[config.mk]
export PLATFORM = ihp-sg13g2
export DESIGN_NAME = ripple_carry_counter
export DESIGN_NICKNAME = d
export VERILOG_FILES = /design/src/rtl/rcc_pkg.sv /design/src/rtl/rcc_tff.sv /design/src/rtl/ripple_carry_counter.sv
export SDC_FILE = /design/constraint.sdc
export NUM_CORES = 1
export LEC_CHECK = 0
export ABC_AREA = 1
export ABC_CLOCK_PERIOD_IN_PS = 1600
export BUFFER_PORTS_ARGS = -buffer_cell sg13g2_buf_4
export CAP_MARGIN = 20
export CORE_AREA = 18 18 81 84
export DETAILED_ROUTE_END_ITERATION = 10
export DIE_AREA = 0 0 99 102
export GPL_TIMING_DRIVEN = 0
export SLEW_MARGIN = 20
export SYNTH_ARGS = -nofsm -noshare
export SYNTH_HDL_FRONTEND = slang
export SYNTH_HIERARCHICAL = 1
export SYNTH_SLANG_ARGS = --single-unit
[constraint.sdc]
create_clock -name clk -period 1.6 [get_ports clk]
set_clock_uncertainty 0.2 [all_clocks]
set_input_delay 0.48 -clock clk [delete_from_list [all_inputs] [get_ports clk]]
set_output_delay 0.48 -clock clk [all_outputs]
set_load 0.05 [all_outputs]
[src/rtl/rcc_pkg.sv]
// Shared constants and helpers for the ripple-carry toggle-flop counter.
package rcc_pkg;

    localparam int RCC_WIDTH_DEFAULT = 4;
    localparam int RCC_WIDTH_MAX     = 32;

    // Terminal count value (all ones) for a counter of the given width.
    function automatic logic [RCC_WIDTH_MAX-1:0] rcc_all_ones(input int width);
        return {RCC_WIDTH_MAX{1'b1}} >> (RCC_WIDTH_MAX - width);
    endfunction

endpackage

[src/rtl/rcc_tff.sv]
// Single toggle flip-flop with synchronous active-low reset.
module rcc_tff (
    input  logic clk,
    input  logic reset,
    input  logic t,
    output logic q
);

    logic r_q;

    always_ff @(posedge clk) begin
        if (!reset) r_q <= 1'b0;
        else        r_q <= r_q ^ t;
    end

    assign q = r_q;

endmodule

[src/rtl/ripple_carry_counter.sv]
// Free-running WIDTH-bit up-counter from a chain of toggle flops and an AND carry chain.
// Define RIPPLE_CARRY_COUNTER_TC_EN to add the terminal-count output tc.
module ripple_carry_counter
    import rcc_pkg::*;
#(
    parameter int WIDTH = RCC_WIDTH_DEFAULT
) (
    input  logic             clk,
    input  logic             reset,
    output logic [WIDTH-1:0] q
`ifdef RIPPLE_CARRY_COUNTER_TC_EN
    ,
    output logic             tc
`endif
);

    if (WIDTH < 1 || WIDTH > RCC_WIDTH_MAX) begin : g_width_chk
        $error("ripple_carry_counter: WIDTH %0d outside 1..%0d", WIDTH, RCC_WIDTH_MAX);
    end

    logic [WIDTH-1:0] w_carry;
    logic [WIDTH-1:0] w_q;

    assign w_carry[0] = 1'b1;

    // Bit i toggles only when every lower bit is one.
    for (genvar gi = 0; gi < WIDTH; gi++) begin : g_bit
        if (gi > 0) begin : g_chain
            assign w_carry[gi] = w_carry[gi-1] & w_q[gi-1];
        end
        rcc_tff u_tff (
            .clk   (clk),
            .reset (reset),
            .t     (w_carry[gi]),
            .q     (w_q[gi])
        );
    end

    assign q = w_q;

`ifdef RIPPLE_CARRY_COUNTER_TC_EN
    assign tc = w_carry[WIDTH-1] & w_q[WIDTH-1];
`endif

endmodule

Word level (Yosys, flattened, before mapping)
Cells that the tools add are included.
Widths: inputs -> output; s select.

word-level totals
  bits in registers = 4
  input port bits = 2
  output and inout port bits = 4
  word-level logic and storage cells = 10

operators by class
  bitwise gates (word level) = 6

operators with widths
  cell         count
  $xor 1x1->1  3
  $and 1x1->1  2
  $not 1->1    1

Longest topological paths before layout
Gate-level depths: netlist of the first run.

  depth after elaboration = 3
  mapped depth = 5
  mapped depth without buffers = 5

Cells and area by module
Netlist of the first run, hierarchy kept.

modules (own cells, without submodules)
  module                times used  cells each  area an instance (um^2)  sequential area each (um^2)
  rcc_tff               4           6           96.2                     49.0
  ripple_carry_counter  1           5           43.5                     0.0

Worst setup path before layout of the first run
Ideal clock, no wire load.

  kind = reg2out
  start point = reg g_bit[0].u_tff.r_q
  end point = out q[0]
  arrival time = 0.446 ns
  data required time = 0.920 ns
  setup slack = 0.474 ns
  stages on the path, launching flop included = 2
  path buffers = 1
  path through = dfrbpq_1 -> buf_1

RTL lines
  what                      line                        text
  start: declaration        rcc_tff.sv:9                logic r_q;
  start signal: assignment  rcc_tff.sv:13               else r_q <= r_q ^ t;
  end: declaration          ripple_carry_counter.sv:10  output logic [WIDTH-1:0] q

No word-level cell between the ends.

Worst setup path after layout of the first run
  start point = reg g_bit[0].u_tff.r_q
  end point = out q[0]

No word-level cell between the ends.

==> metrics, run 1 <==
Final Cell Area=535 sq um; Internal=190 uW; reg2reg start=g_bit[0].u_tff/q$_SDFF_PN0_; Psw=47.0 uW; Max Cap Viol=0; Core ar.=4010 sq um; grt total ovfl=0; Max Slew Vio Count=0; proportion of layout cells with a drive suffix above 1=57.9%; Post-CTS Setup Bufs=0; Setup crit start=g_bit[0].u_tff/q$_SDFF_PN0_; most common cell in the netlist=nand2_2; post-CTS resize count=0; CP max stage delay=0.25 ns; pwr dens=443 nW/um^2; synthesized area=428 sq um; dpl cells=35; hold buffers post-CTS=0; routed vias/inst=4.03; Synth Register Bits=4; gr usage total=0.928%; # DRC=0; Max IR drop VDD=0.000953 V; clock buffer count from CTS=3; synth cell count leaders=nand2_2 (9), tiehi (5), dfrbpq_1 (4), nor2_1 (4), nor2_2 (4); Die W=99 um; total clock sinks=4; Final #Nets=42; crit-path cells=buf_1, buf_4; IO Port Bufs=5; hold endpoint=g_bit[3].u_tff/q$_SDFF_PN0_; Critical Path AT=0.61 ns; post-synthesis sequential area ratio=45.8%; TNS Setup=0 ns; final setup violation count=0; startpoint type of the worst setup path=flip-flop; clk buf depth=2; family with the most delay on the worst path=flip-flops; largest net degree at the start of global routing=7; Boundary Pins=6; first-pass GRT wire length=885 um; Initial Util=10.7%; H-tree Lvls=1; Tapcell Cnt=0; Synth Area per Inst=14.8 sq um; Crit-path slowest cell=dfrbpq_1; minimum clock period=1.29 ns; Yosys warning count=7; period utilization=80.6%; Vias=153; RSZ-0062 raised after global routing=no; Syn Inst Count=29; fmax=776 MHz; flop2flop setup slack=0.77 ns; Synth top area share=45.8%; Cell Area, Placed=508 sq um; CTS Root Cell=buf_2; Diodes inserted=0; max-fanout violation count=0; Hold Crit Class=reg2reg; Avg WL per Cell=16.3 um; DR iter-0 viols=11; crit path kind=reg2out; Routed WL=618 um; area leader, netlist=dfrbpq_1; Rel. slew slack=94.6%; initial antenna violation count=0; Slew @ Worst Pin=0.135 ns; Hold Crit Start=g_bit[3].u_tff/q$_SDFF_PN0_; outcome=finished, final reports clean; Final Wtd Congestion=0.449; CP required=0.92 ns; Cell variety after synth=8; Hold Slack=0.142 ns; power share of the combinational group=12.6%; crit path buf inv count=2; R2R cell count=5; clock power share=25.7%; CP Max Fanout=6; Reg clk slew, reported paths=0.03 ns; Layout Utilization=13.3%; TritonRoute pass-1 iters=2; CTS tree=built; WHS Path Cells=3; switching share of power=19.8%; vias in the first global route=146; endpoint class of the critical path=output pin; Fin. Hold Viols=0; full die area=10100 sq um; LEAKAGE=217 nW; Area Growth Syn to Fin=25.0%; max reg flops=4; Synth area leaders=dfrbpq_1 (46%), nand2_2 (23%), nor2_2 (10%), tiehi (8.5%), nor2_1 (6.8%); post-route ant nets=0; Top FF cell, synth=dfrbpq_1; Flop pwr share=61.7%; Cell Rows=17; die height=102 um; RR Endpoint=g_bit[3].u_tff/q$_SDFF_PN0_; Clk Latency, worst-skew pair=0.13 ns; fin cells=38
## layer usage
metal,vias to the layer above,global-route usage [%],wire length (um)
Metal5,-,0,0
Metal4,0,0,13
Metal3,2,0.855,163
Metal2,54,3.10,441
Metal1,97,-,-
## layout by cell type (no fill, tap or decap), drive strengths merged
cell,count
inv,1
nor2,8
nand2,9
dfrbpq,4
nor2b,1
buf,9
tiehi,6
## cells by family (layout without fill, tap and decap cells)
group                  count (synthesis)  count (layout)  share of synthesized area [%]
and+or+nand+nor                       18              18                           42.8
DFF                                    4               4                           45.8
other                                  5               6                           8.47
buffers and inverters                  2              10                           2.97
## per-stage QoR
stage / total power [mW] / setup slack (ns)
after global routing: 0.247 / 0.273
final: 0.237 / 0.311
after floorplan: 0.167 / 0.474
after CTS: 0.240 / 0.296
after detailed placement: 0.178 / 0.450
after global placement: 0.178 / 0.459
## power by group through the flow
stage	clock network (mW)	registers (mW)	logic (mW)
floorplan	0	0.152	0.0147
finish	0.0609	0.146	0.0300
global placement	0	0.147	0.0301
CTS	0.0630	0.146	0.0306
global route	0.0674	0.147	0.0324
detailed placement	0	0.148	0.0305
## worst max path at each step
stage / endpoint / slack (ns) / depth (start not counted)
2_1_floorplan: q[0] / 0.47 / 1
3_3_place_gp: q[0] / 0.46 / 2
3_5_place_dp: q[0] / 0.45 / 2
4_1_cts: q[0] / 0.30 / 2
5_1_grt: q[0] / 0.27 / 2
6_report: q[0] / 0.31 / 2
## final cells by class
type	instances	area, sq um
multi-input combinational	18	183
timing repair buffer	5	72.6
buffer	1	7.26
inverter	1	5.44
fill	309	3470
sequential	4	196
clock buffer	3	27.2
tie	6	43.5
## tightest hold or removal path, delay by kind of cell (launching register included)
family	cells	cell delay, ns
DFF	1	0.20
and+or+nand+nor	3	0.10
Note: power is estimated with default switching activity, not from simulation.
==> run 2, diff against run 1 <==
--- a/config.mk
+++ b/config.mk
@@ -5,8 +5,8 @@
 export SDC_FILE = /design/constraint.sdc
 export NUM_CORES = 1
 export LEC_CHECK = 0
-export ABC_AREA = 1
-export ABC_CLOCK_PERIOD_IN_PS = 1600
+export ABC_AREA = 0
+export ABC_CLOCK_PERIOD_IN_PS = 1300
 export BUFFER_PORTS_ARGS = -buffer_cell sg13g2_buf_4
 export CAP_MARGIN = 20
 export CORE_AREA = 18 18 81 84
==> constraint.sdc (replaced) <==
create_clock -name clk -period 1.3 [get_ports clk]
set_clock_uncertainty 0.2 [all_clocks]
set_input_delay 0.39 -clock clk [delete_from_list [all_inputs] [get_ports clk]]
set_output_delay 0.39 -clock clk [all_outputs]
set_load 0.05 [all_outputs]
==> run 2 against run 1 <==
Cell count fell by 26%. Sequential cell count did not move. Sequential share of layout area rose by 6.4 points. Setup slack got worse by 0.19 ns. Register-to-register slack got worse by 0.36 ns. Synthesized area fell by 17%. Final area fell by 15%. Total power rose by 28%. Critical path depth did not move. Utilization fell by 2.0 points. Hold slack improved by 0.0094 ns. Critical path type unchanged. Critical endpoint unchanged. Largest cell class unchanged.
==> metrics, run 2 <==
switching share of power=19.9% (was 19.8%); Synth top area share=55.1% (was 45.8%); routed vias/inst=4.43 (was 4.03); largest net degree at the start of global routing=6 (was 7); Area Growth Syn to Fin=28.1% (was 25.0%); IO Port Bufs=5 (unchanged); hold buffers post-CTS=0 (unchanged); Yosys warning count=7 (unchanged); LEAKAGE=223 nW (was 217 nW); period utilization=90.6%; first-pass GRT wire length=907 um (was 885 um); Avg WL per Cell=20.4 um (was 16.3 um); # DRC=0 (unchanged); Cell variety after synth=6 (was 8); final setup violation count=0 (unchanged); largest family of logic cells by synthesized area=XOR/XNOR gates (was simple AND/OR/NAND/NOR gates); Reg clk slew, reported paths=0.03 ns (about the same); post-synthesis sequential area ratio=55.1% (was 45.8%); Max IR drop VDD=0.000359 V (was 0.000953 V); grt total ovfl=0 (unchanged); commonest non-fill, non-tap cells in the layout=and2_1 (5), tiehi (5), buf_4 (5) (was nand2_2 (9), tiehi (6), buf_4 (5)); Post-CTS Setup Bufs=0 (unchanged); Synth Register Bits=4 (unchanged); TritonRoute pass-1 iters=2 (unchanged); Synth area leaders=dfrbpq_1 (55%), xor2_1 (16%), and2_1 (13%), tiehi (10%), and3_1 (3.6%) (was dfrbpq_1 (46%), nand2_2 (23%), nor2_2 (10%), tiehi (8.5%), nor2_1 (6.8%)); flop2flop setup slack=0.41 ns (was 0.77 ns); Die W=99 um (unchanged); post-CTS resize count=0 (unchanged); Top FF cell, synth=dfrbpq_1 (unchanged); Diodes inserted=0 (unchanged); endpoint class of the critical path=output pin (unchanged); Flop pwr share=61.2% (was 61.7%); proportion of layout cells with a drive suffix above 1=28.6% (was 57.9%); startpoint type of the worst setup path=flip-flop (unchanged); Internal=242 uW (was 190 uW); xor and xnor area share after synthesis=16.3% (was 0%); synth cell count leaders=and2_1 (5), tiehi (5), dfrbpq_1 (4), xor2_1 (4) (was nand2_2 (9), tiehi (5), dfrbpq_1 (4), nor2_1 (4), nor2_2 (4)); Tapcell Cnt=0 (unchanged); Initial Util=8.87% (was 10.7%); Clk Latency, worst-skew pair=0.14 ns (was 0.13 ns); Crit-path slowest cell=dfrbpq_1 (unchanged); Boundary Pins=6 (unchanged); Max Cap Viol=0 (unchanged); clock power share=24.8% (was 25.7%); initial antenna violation count=0 (unchanged); Critical Path AT=0.59 ns (was 0.61 ns); Psw=60.3 uW (was 47.0 uW); compound-gate portion of the synthesized area=0% (unchanged); Syn Nets=22; CTS tree=built (unchanged); CP required=0.71 ns (was 0.92 ns); DR iter-0 viols=1 (was 11); gr usage total=1.01% (was 0.928%); post-route ant nets=0 (unchanged); Hold Crit Class=reg2reg (unchanged); Simple-Gate Fraction of Synth Area=16.3% (was 42.8%); Rel. slew slack=95.6% (was 94.6%); die height=102 um (unchanged); clock buffer count from CTS=3 (unchanged); crit-path cells=buf_1, buf_4 (unchanged); Cell Rows=17 (unchanged); Syn Inst Count=20 (was 29); Slew @ Worst Pin=0.111 ns (was 0.135 ns); fmax=849 MHz; Final #Nets=32 (was 42); CP max stage delay=0.23 ns (was 0.25 ns); Core ar.=4010 sq um (unchanged); Fin. Hold Viols=0 (unchanged); RSZ-0062 raised after global routing=no (unchanged); vias in the first global route=128 (was 146); H-tree Lvls=1 (unchanged); Max Slew Vio Count=0 (unchanged); pwr dens=665 nW/um^2 (was 443 nW/um^2); minimum clock period=1.18 ns; Final Wtd Congestion=0.450 (was 0.449); TNS Setup=0 ns (unchanged); crit path kind=reg2out (unchanged); max-fanout violation count=0 (unchanged); clk buf depth=2 (unchanged); Vias=124 (was 153); CP Max Fanout=5 (was 6); Routed WL=572 um (was 618 um); mux contribution to synthesized area=0% (unchanged); Pwr Total=303 uW (was 237 uW); Synth Area per Inst=17.8 sq um (was 14.8 sq um); max reg flops=4 (unchanged); outcome=finished, final reports clean (unchanged); full die area=10100 sq um (unchanged); CTS Root Cell=buf_2 (unchanged); synthesized area=356 sq um (was 428 sq um); area leader, netlist=dfrbpq_1 (unchanged); power share of the combinational group=14.0% (was 12.6%); total clock sinks=4 (unchanged)
-- run 2: changes by cell type in the layout (fill, tap and decap cells not counted), sizes merged --
cell,before,now
tiehi,6,5
inv,1,0
and3,0,1
and2,0,5
xor2,0,4
nand2,9,0
nor2b,1,0
nor2,8,0
-- run 2: power by group through the flow --
stage                     combinational, mW  clock, mW  sequential [mW]
after floorplan                      0.0183          0            0.194
after global placement               0.0425          0            0.186
after detailed placement             0.0426          0            0.187
after CTS                            0.0429     0.0762            0.186
after global routing                 0.0457     0.0828            0.187
final                                0.0424     0.0750            0.185
-- run 2: critical path, delay by kind of cell, from the launching register on --
kind                   cells  cell delay [ns]
buffers and inverters      2             0.22
DFF                        1             0.23
-- run 2: area by class of cell --
class / instances / area, sq um
buffer: 1 / 7.26
clock buffer: 3 / 27.2
fill: 305 / 3550
multi-input combinational: 10 / 116
sequential: 4 / 196
tie: 5 / 36.3
timing repair buffer: 5 / 72.6
-- run 2: kinds of logic after synthesis --
logic type,Yosys count
other,5
AND/OR/NAND/NOR,6
flip-flops,4
XOR/XNOR,4
buffers and inverters,1
-- run 2: layer usage --
| metal | vias up | GRT usage [%] | wire, um |
|---|---|---|---|
| Metal5 | - | 0 | 0 |
| Metal4 | 0 | 0 | 0 |
| Metal3 | 0 | 1.37 | 242 |
| Metal2 | 52 | 2.82 | 330 |
| Metal1 | 72 | - | - |
-- run 2: final timing paths --
kind | start | to | depth (start not counted)
max reg2reg | g_bit[0].u_tff/q$_SDFF_PN0_ | g_bit[3].u_tff/q$_SDFF_PN0_ | 3
max | g_bit[0].u_tff/q$_SDFF_PN0_ | q[0] | 2
min | g_bit[3].u_tff/q$_SDFF_PN0_ | g_bit[3].u_tff/q$_SDFF_PN0_ | 2
min reg2reg | g_bit[3].u_tff/q$_SDFF_PN0_ | g_bit[3].u_tff/q$_SDFF_PN0_ | 2
-- run 2: stage by stage --
step | cell area, sq um | std cells | hold WS (ns) | utilization [%] | setup WS (ns)
after floorplan | 356 | 20 | 0.153 | - | 0.294
after global placement | 428 | 25 | 0.144 | 10.7 | 0.275
after detailed placement | 428 | 25 | 0.145 | 10.7 | 0.264
after CTS | 455 | 28 | 0.158 | 11.4 | 0.107
after global routing | 455 | 28 | 0.183 | 11.4 | 0.0583
final | 455 | 28 | 0.151 | 11.4 | 0.122
==> run 3, diff against run 2 <==
--- a/config.mk
+++ b/config.mk
@@ -9,10 +9,11 @@
 export ABC_CLOCK_PERIOD_IN_PS = 1300
 export BUFFER_PORTS_ARGS = -buffer_cell sg13g2_buf_4
 export CAP_MARGIN = 20
-export CORE_AREA = 18 18 81 84
+export CORE_AREA = 20 20 83 86
 export DETAILED_ROUTE_END_ITERATION = 10
-export DIE_AREA = 0 0 99 102
+export DIE_AREA = 0 0 103 106
 export GPL_TIMING_DRIVEN = 0
+export REMOVE_ABC_BUFFERS = 1
 export SLEW_MARGIN = 20
 export SYNTH_ARGS = -nofsm -noshare
 export SYNTH_HDL_FRONTEND = slang
==> run 3 against run 2 <==
Register-to-register slack hardly changed. Utilization grew 0.52 points. Clock-buffer cell count stayed put. Cell count down 3.6%. Sequential share of layout area grew 0.70 points. Setup slack improved by 0.059 ns. Combinational power shrank 3%. Maximum frequency up 5.3%. Critical path type unchanged. Largest cell class unchanged. Highest routed layer unchanged.
==> metrics, run 3 (synthesis results as in run 2) <==
fin worst setup slack=0.181 ns (was 0.122 ns); Tapcell Cnt=0 (unchanged); Crit-path slowest cell=dfrbpq_1 (unchanged); Vias=119 (was 124); hold buffers post-CTS=0 (unchanged); Boundary Pins=6 (unchanged); Hold Crit Class=reg2reg (unchanged); grt total ovfl=0 (unchanged); Max IR drop VDD=0.00202 V (was 0.000359 V); DR iter-0 viols=2 (was 1); Slew @ Worst Pin=0.108 ns (was 0.111 ns); TNS Setup=0 ns (unchanged); # DRC=0 (unchanged); proportion of layout cells with a drive suffix above 1=29.6% (was 28.6%); Final Cell Area=448 sq um (was 455 sq um); Diodes inserted=0 (unchanged); Final #Nets=31 (was 32); period utilization=86.1% (was 90.6%); pwr dens=675 nW/um^2 (was 665 nW/um^2); CTS Root Cell=buf_2 (unchanged); clock power share=25.4% (was 24.8%); RSZ-0062 raised after global routing=no (unchanged); CTS tree=built (unchanged); CP required=0.71 ns (about the same); Rel. slew slack=95.7% (was 95.6%); Worst Setup EP=q[0] (unchanged); Post-CTS Setup Bufs=0 (unchanged); final setup violation count=0 (unchanged); worst slack, placed=0.327 ns (was 0.264 ns); reg2reg start=g_bit[0].u_tff/q$_SDFF_PN0_ (unchanged); post-CTS resize count=0 (unchanged); max reg flops=4 (unchanged); Sequential cell area=196 sq um (unchanged); LEAKAGE=208 nW (was 223 nW); Core ar.=3770 sq um (was 4010 sq um); Max Cap Viol=0 (unchanged); Clk Latency, worst-skew pair=0.14 ns (about the same); fmax=893 MHz (was 849 MHz); CP max stage delay=0.23 ns (about the same); Hold Slack=0.163 ns (was 0.151 ns); Max Slew Vio Count=0 (unchanged); Hold Crit Start=g_bit[3].u_tff/q$_SDFF_PN0_ (unchanged); max-fanout violation count=0 (unchanged); clock buffer count from CTS=3 (unchanged); Area Growth Syn to Fin=26.0% (was 28.1%); TritonRoute pass-1 iters=2 (unchanged); GRT busiest layer=Metal2 (unchanged); Flop pwr share=61.1% (was 61.2%); Reg clk slew, reported paths=0.03 ns (about the same); commonest non-fill, non-tap cells in the layout=and2_1 (5), tiehi (5), buf_4 (5) (unchanged); Cell Rows=16 (was 17); power share of the combinational group=13.5% (was 14.0%); largest net degree at the start of global routing=6 (unchanged); total clock sinks=4 (unchanged); full die area=10900 sq um (was 10100 sq um); Setup crit start=g_bit[0].u_tff/q$_SDFF_PN0_ (unchanged); crit path kind=reg2out (unchanged); post-route ant nets=0 (unchanged); Metal2 usage=2.48% (was 2.82%); minimum clock period=1.12 ns (was 1.18 ns); Metal3 Usage GRT=1.42% (was 1.37%); crit-path cells=buf_4 (was buf_1, buf_4); fillers=286 (was 305); clk buf depth=2 (unchanged); Multi-input gate area=116 sq um (unchanged); R2R cell count=3 (unchanged); die height=106 um (was 102 um); Die W=103 um (was 99 um); Critical Path AT=0.53 ns (was 0.59 ns); flop2flop setup slack=0.41 ns (about the same); Initial Util=9.42% (was 8.87%); IO Port Bufs=5 (unchanged); gr usage total=0.934% (was 1.01%); family with the most delay on the worst path=flip-flops (unchanged); H-tree Lvls=1 (unchanged); RR Endpoint=g_bit[3].u_tff/q$_SDFF_PN0_ (unchanged); crit path buf inv count=1 (was 2); Avg WL per Cell=21.3 um (was 20.4 um); Cell Area, Placed=421 sq um (was 428 sq um); switching share of power=20.2% (was 19.9%); initial antenna violation count=0 (unchanged); startpoint type of the worst setup path=flip-flop (unchanged); first-pass GRT wire length=892 um (was 907 um); Routed WL=574 um (was 572 um); Internal=241 uW (was 242 uW); Worst path depth=1 (was 2); grt Metal4 use=0% (unchanged); Fin. Hold Viols=0 (unchanged); Final Wtd Congestion=0.483 (was 0.450); CP Max Fanout=5 (unchanged); Psw=61.0 uW (was 60.3 uW); outcome=finished, final reports clean (unchanged); vias in the first global route=146 (was 128); endpoint class of the critical path=output pin (unchanged); routed vias/inst=4.41 (was 4.43)
run 3: worst min path at each step:
| stage | to | cells past startpoint |
|---|---|---|
| after floorplan | g_bit[3].u_tff/q$_SDFF_PN0_ | 2 |
| after CTS | g_bit[2].u_tff/q$_SDFF_PN0_ | 2 |
| after global routing | g_bit[2].u_tff/q$_SDFF_PN0_ | 2 |
| after global placement | g_bit[3].u_tff/q$_SDFF_PN0_ | 2 |
| final | g_bit[3].u_tff/q$_SDFF_PN0_ | 2 |
| after detailed placement | g_bit[3].u_tff/q$_SDFF_PN0_ | 2 |
run 3: stage by stage:
| step | cells | util, % | power, mW |
|---|---|---|---|
| after detailed placement | 24 | 11.2 | 0.228 |
| after CTS | 27 | 11.9 | 0.306 |
| after global placement | 24 | 11.2 | 0.228 |
| after floorplan | 19 | - | 0.212 |
| after global routing | 27 | 11.9 | 0.317 |
| final | 27 | 11.9 | 0.303 |
run 3: area by class of cell:
type	instances	share of cell area, %
timing repair buffer	5	16.2
clock buffer	3	6.07
tie	5	8.10
sequential	4	43.7
multi-input combinational	10	25.9
run 3: power groups by stage:
| stage | Clock, mW | Sequential (mW) | Combinational (mW) |
|---|---|---|---|
| detailed placement | 0 | 0.186 | 0.0417 |
| global placement | 0 | 0.186 | 0.0414 |
| CTS | 0.0790 | 0.185 | 0.0419 |
| floorplan | 0 | 0.200 | 0.0119 |
| global route | 0.0870 | 0.186 | 0.0438 |
| finish | 0.0769 | 0.185 | 0.0410 |
run 3: per-layer routing:
metal | up-vias | wire (um)
Metal5 | - | 0
Metal4 | 0 | 0
Metal3 | 0 | 215
Metal2 | 50 | 358
Metal1 | 69 | -
run 3: worst min-delay path, stage by stage (launching register included):
cell and delay (ns):
dfrbpq_1 0.19, xor2_1 0.07, and2_1 0.07
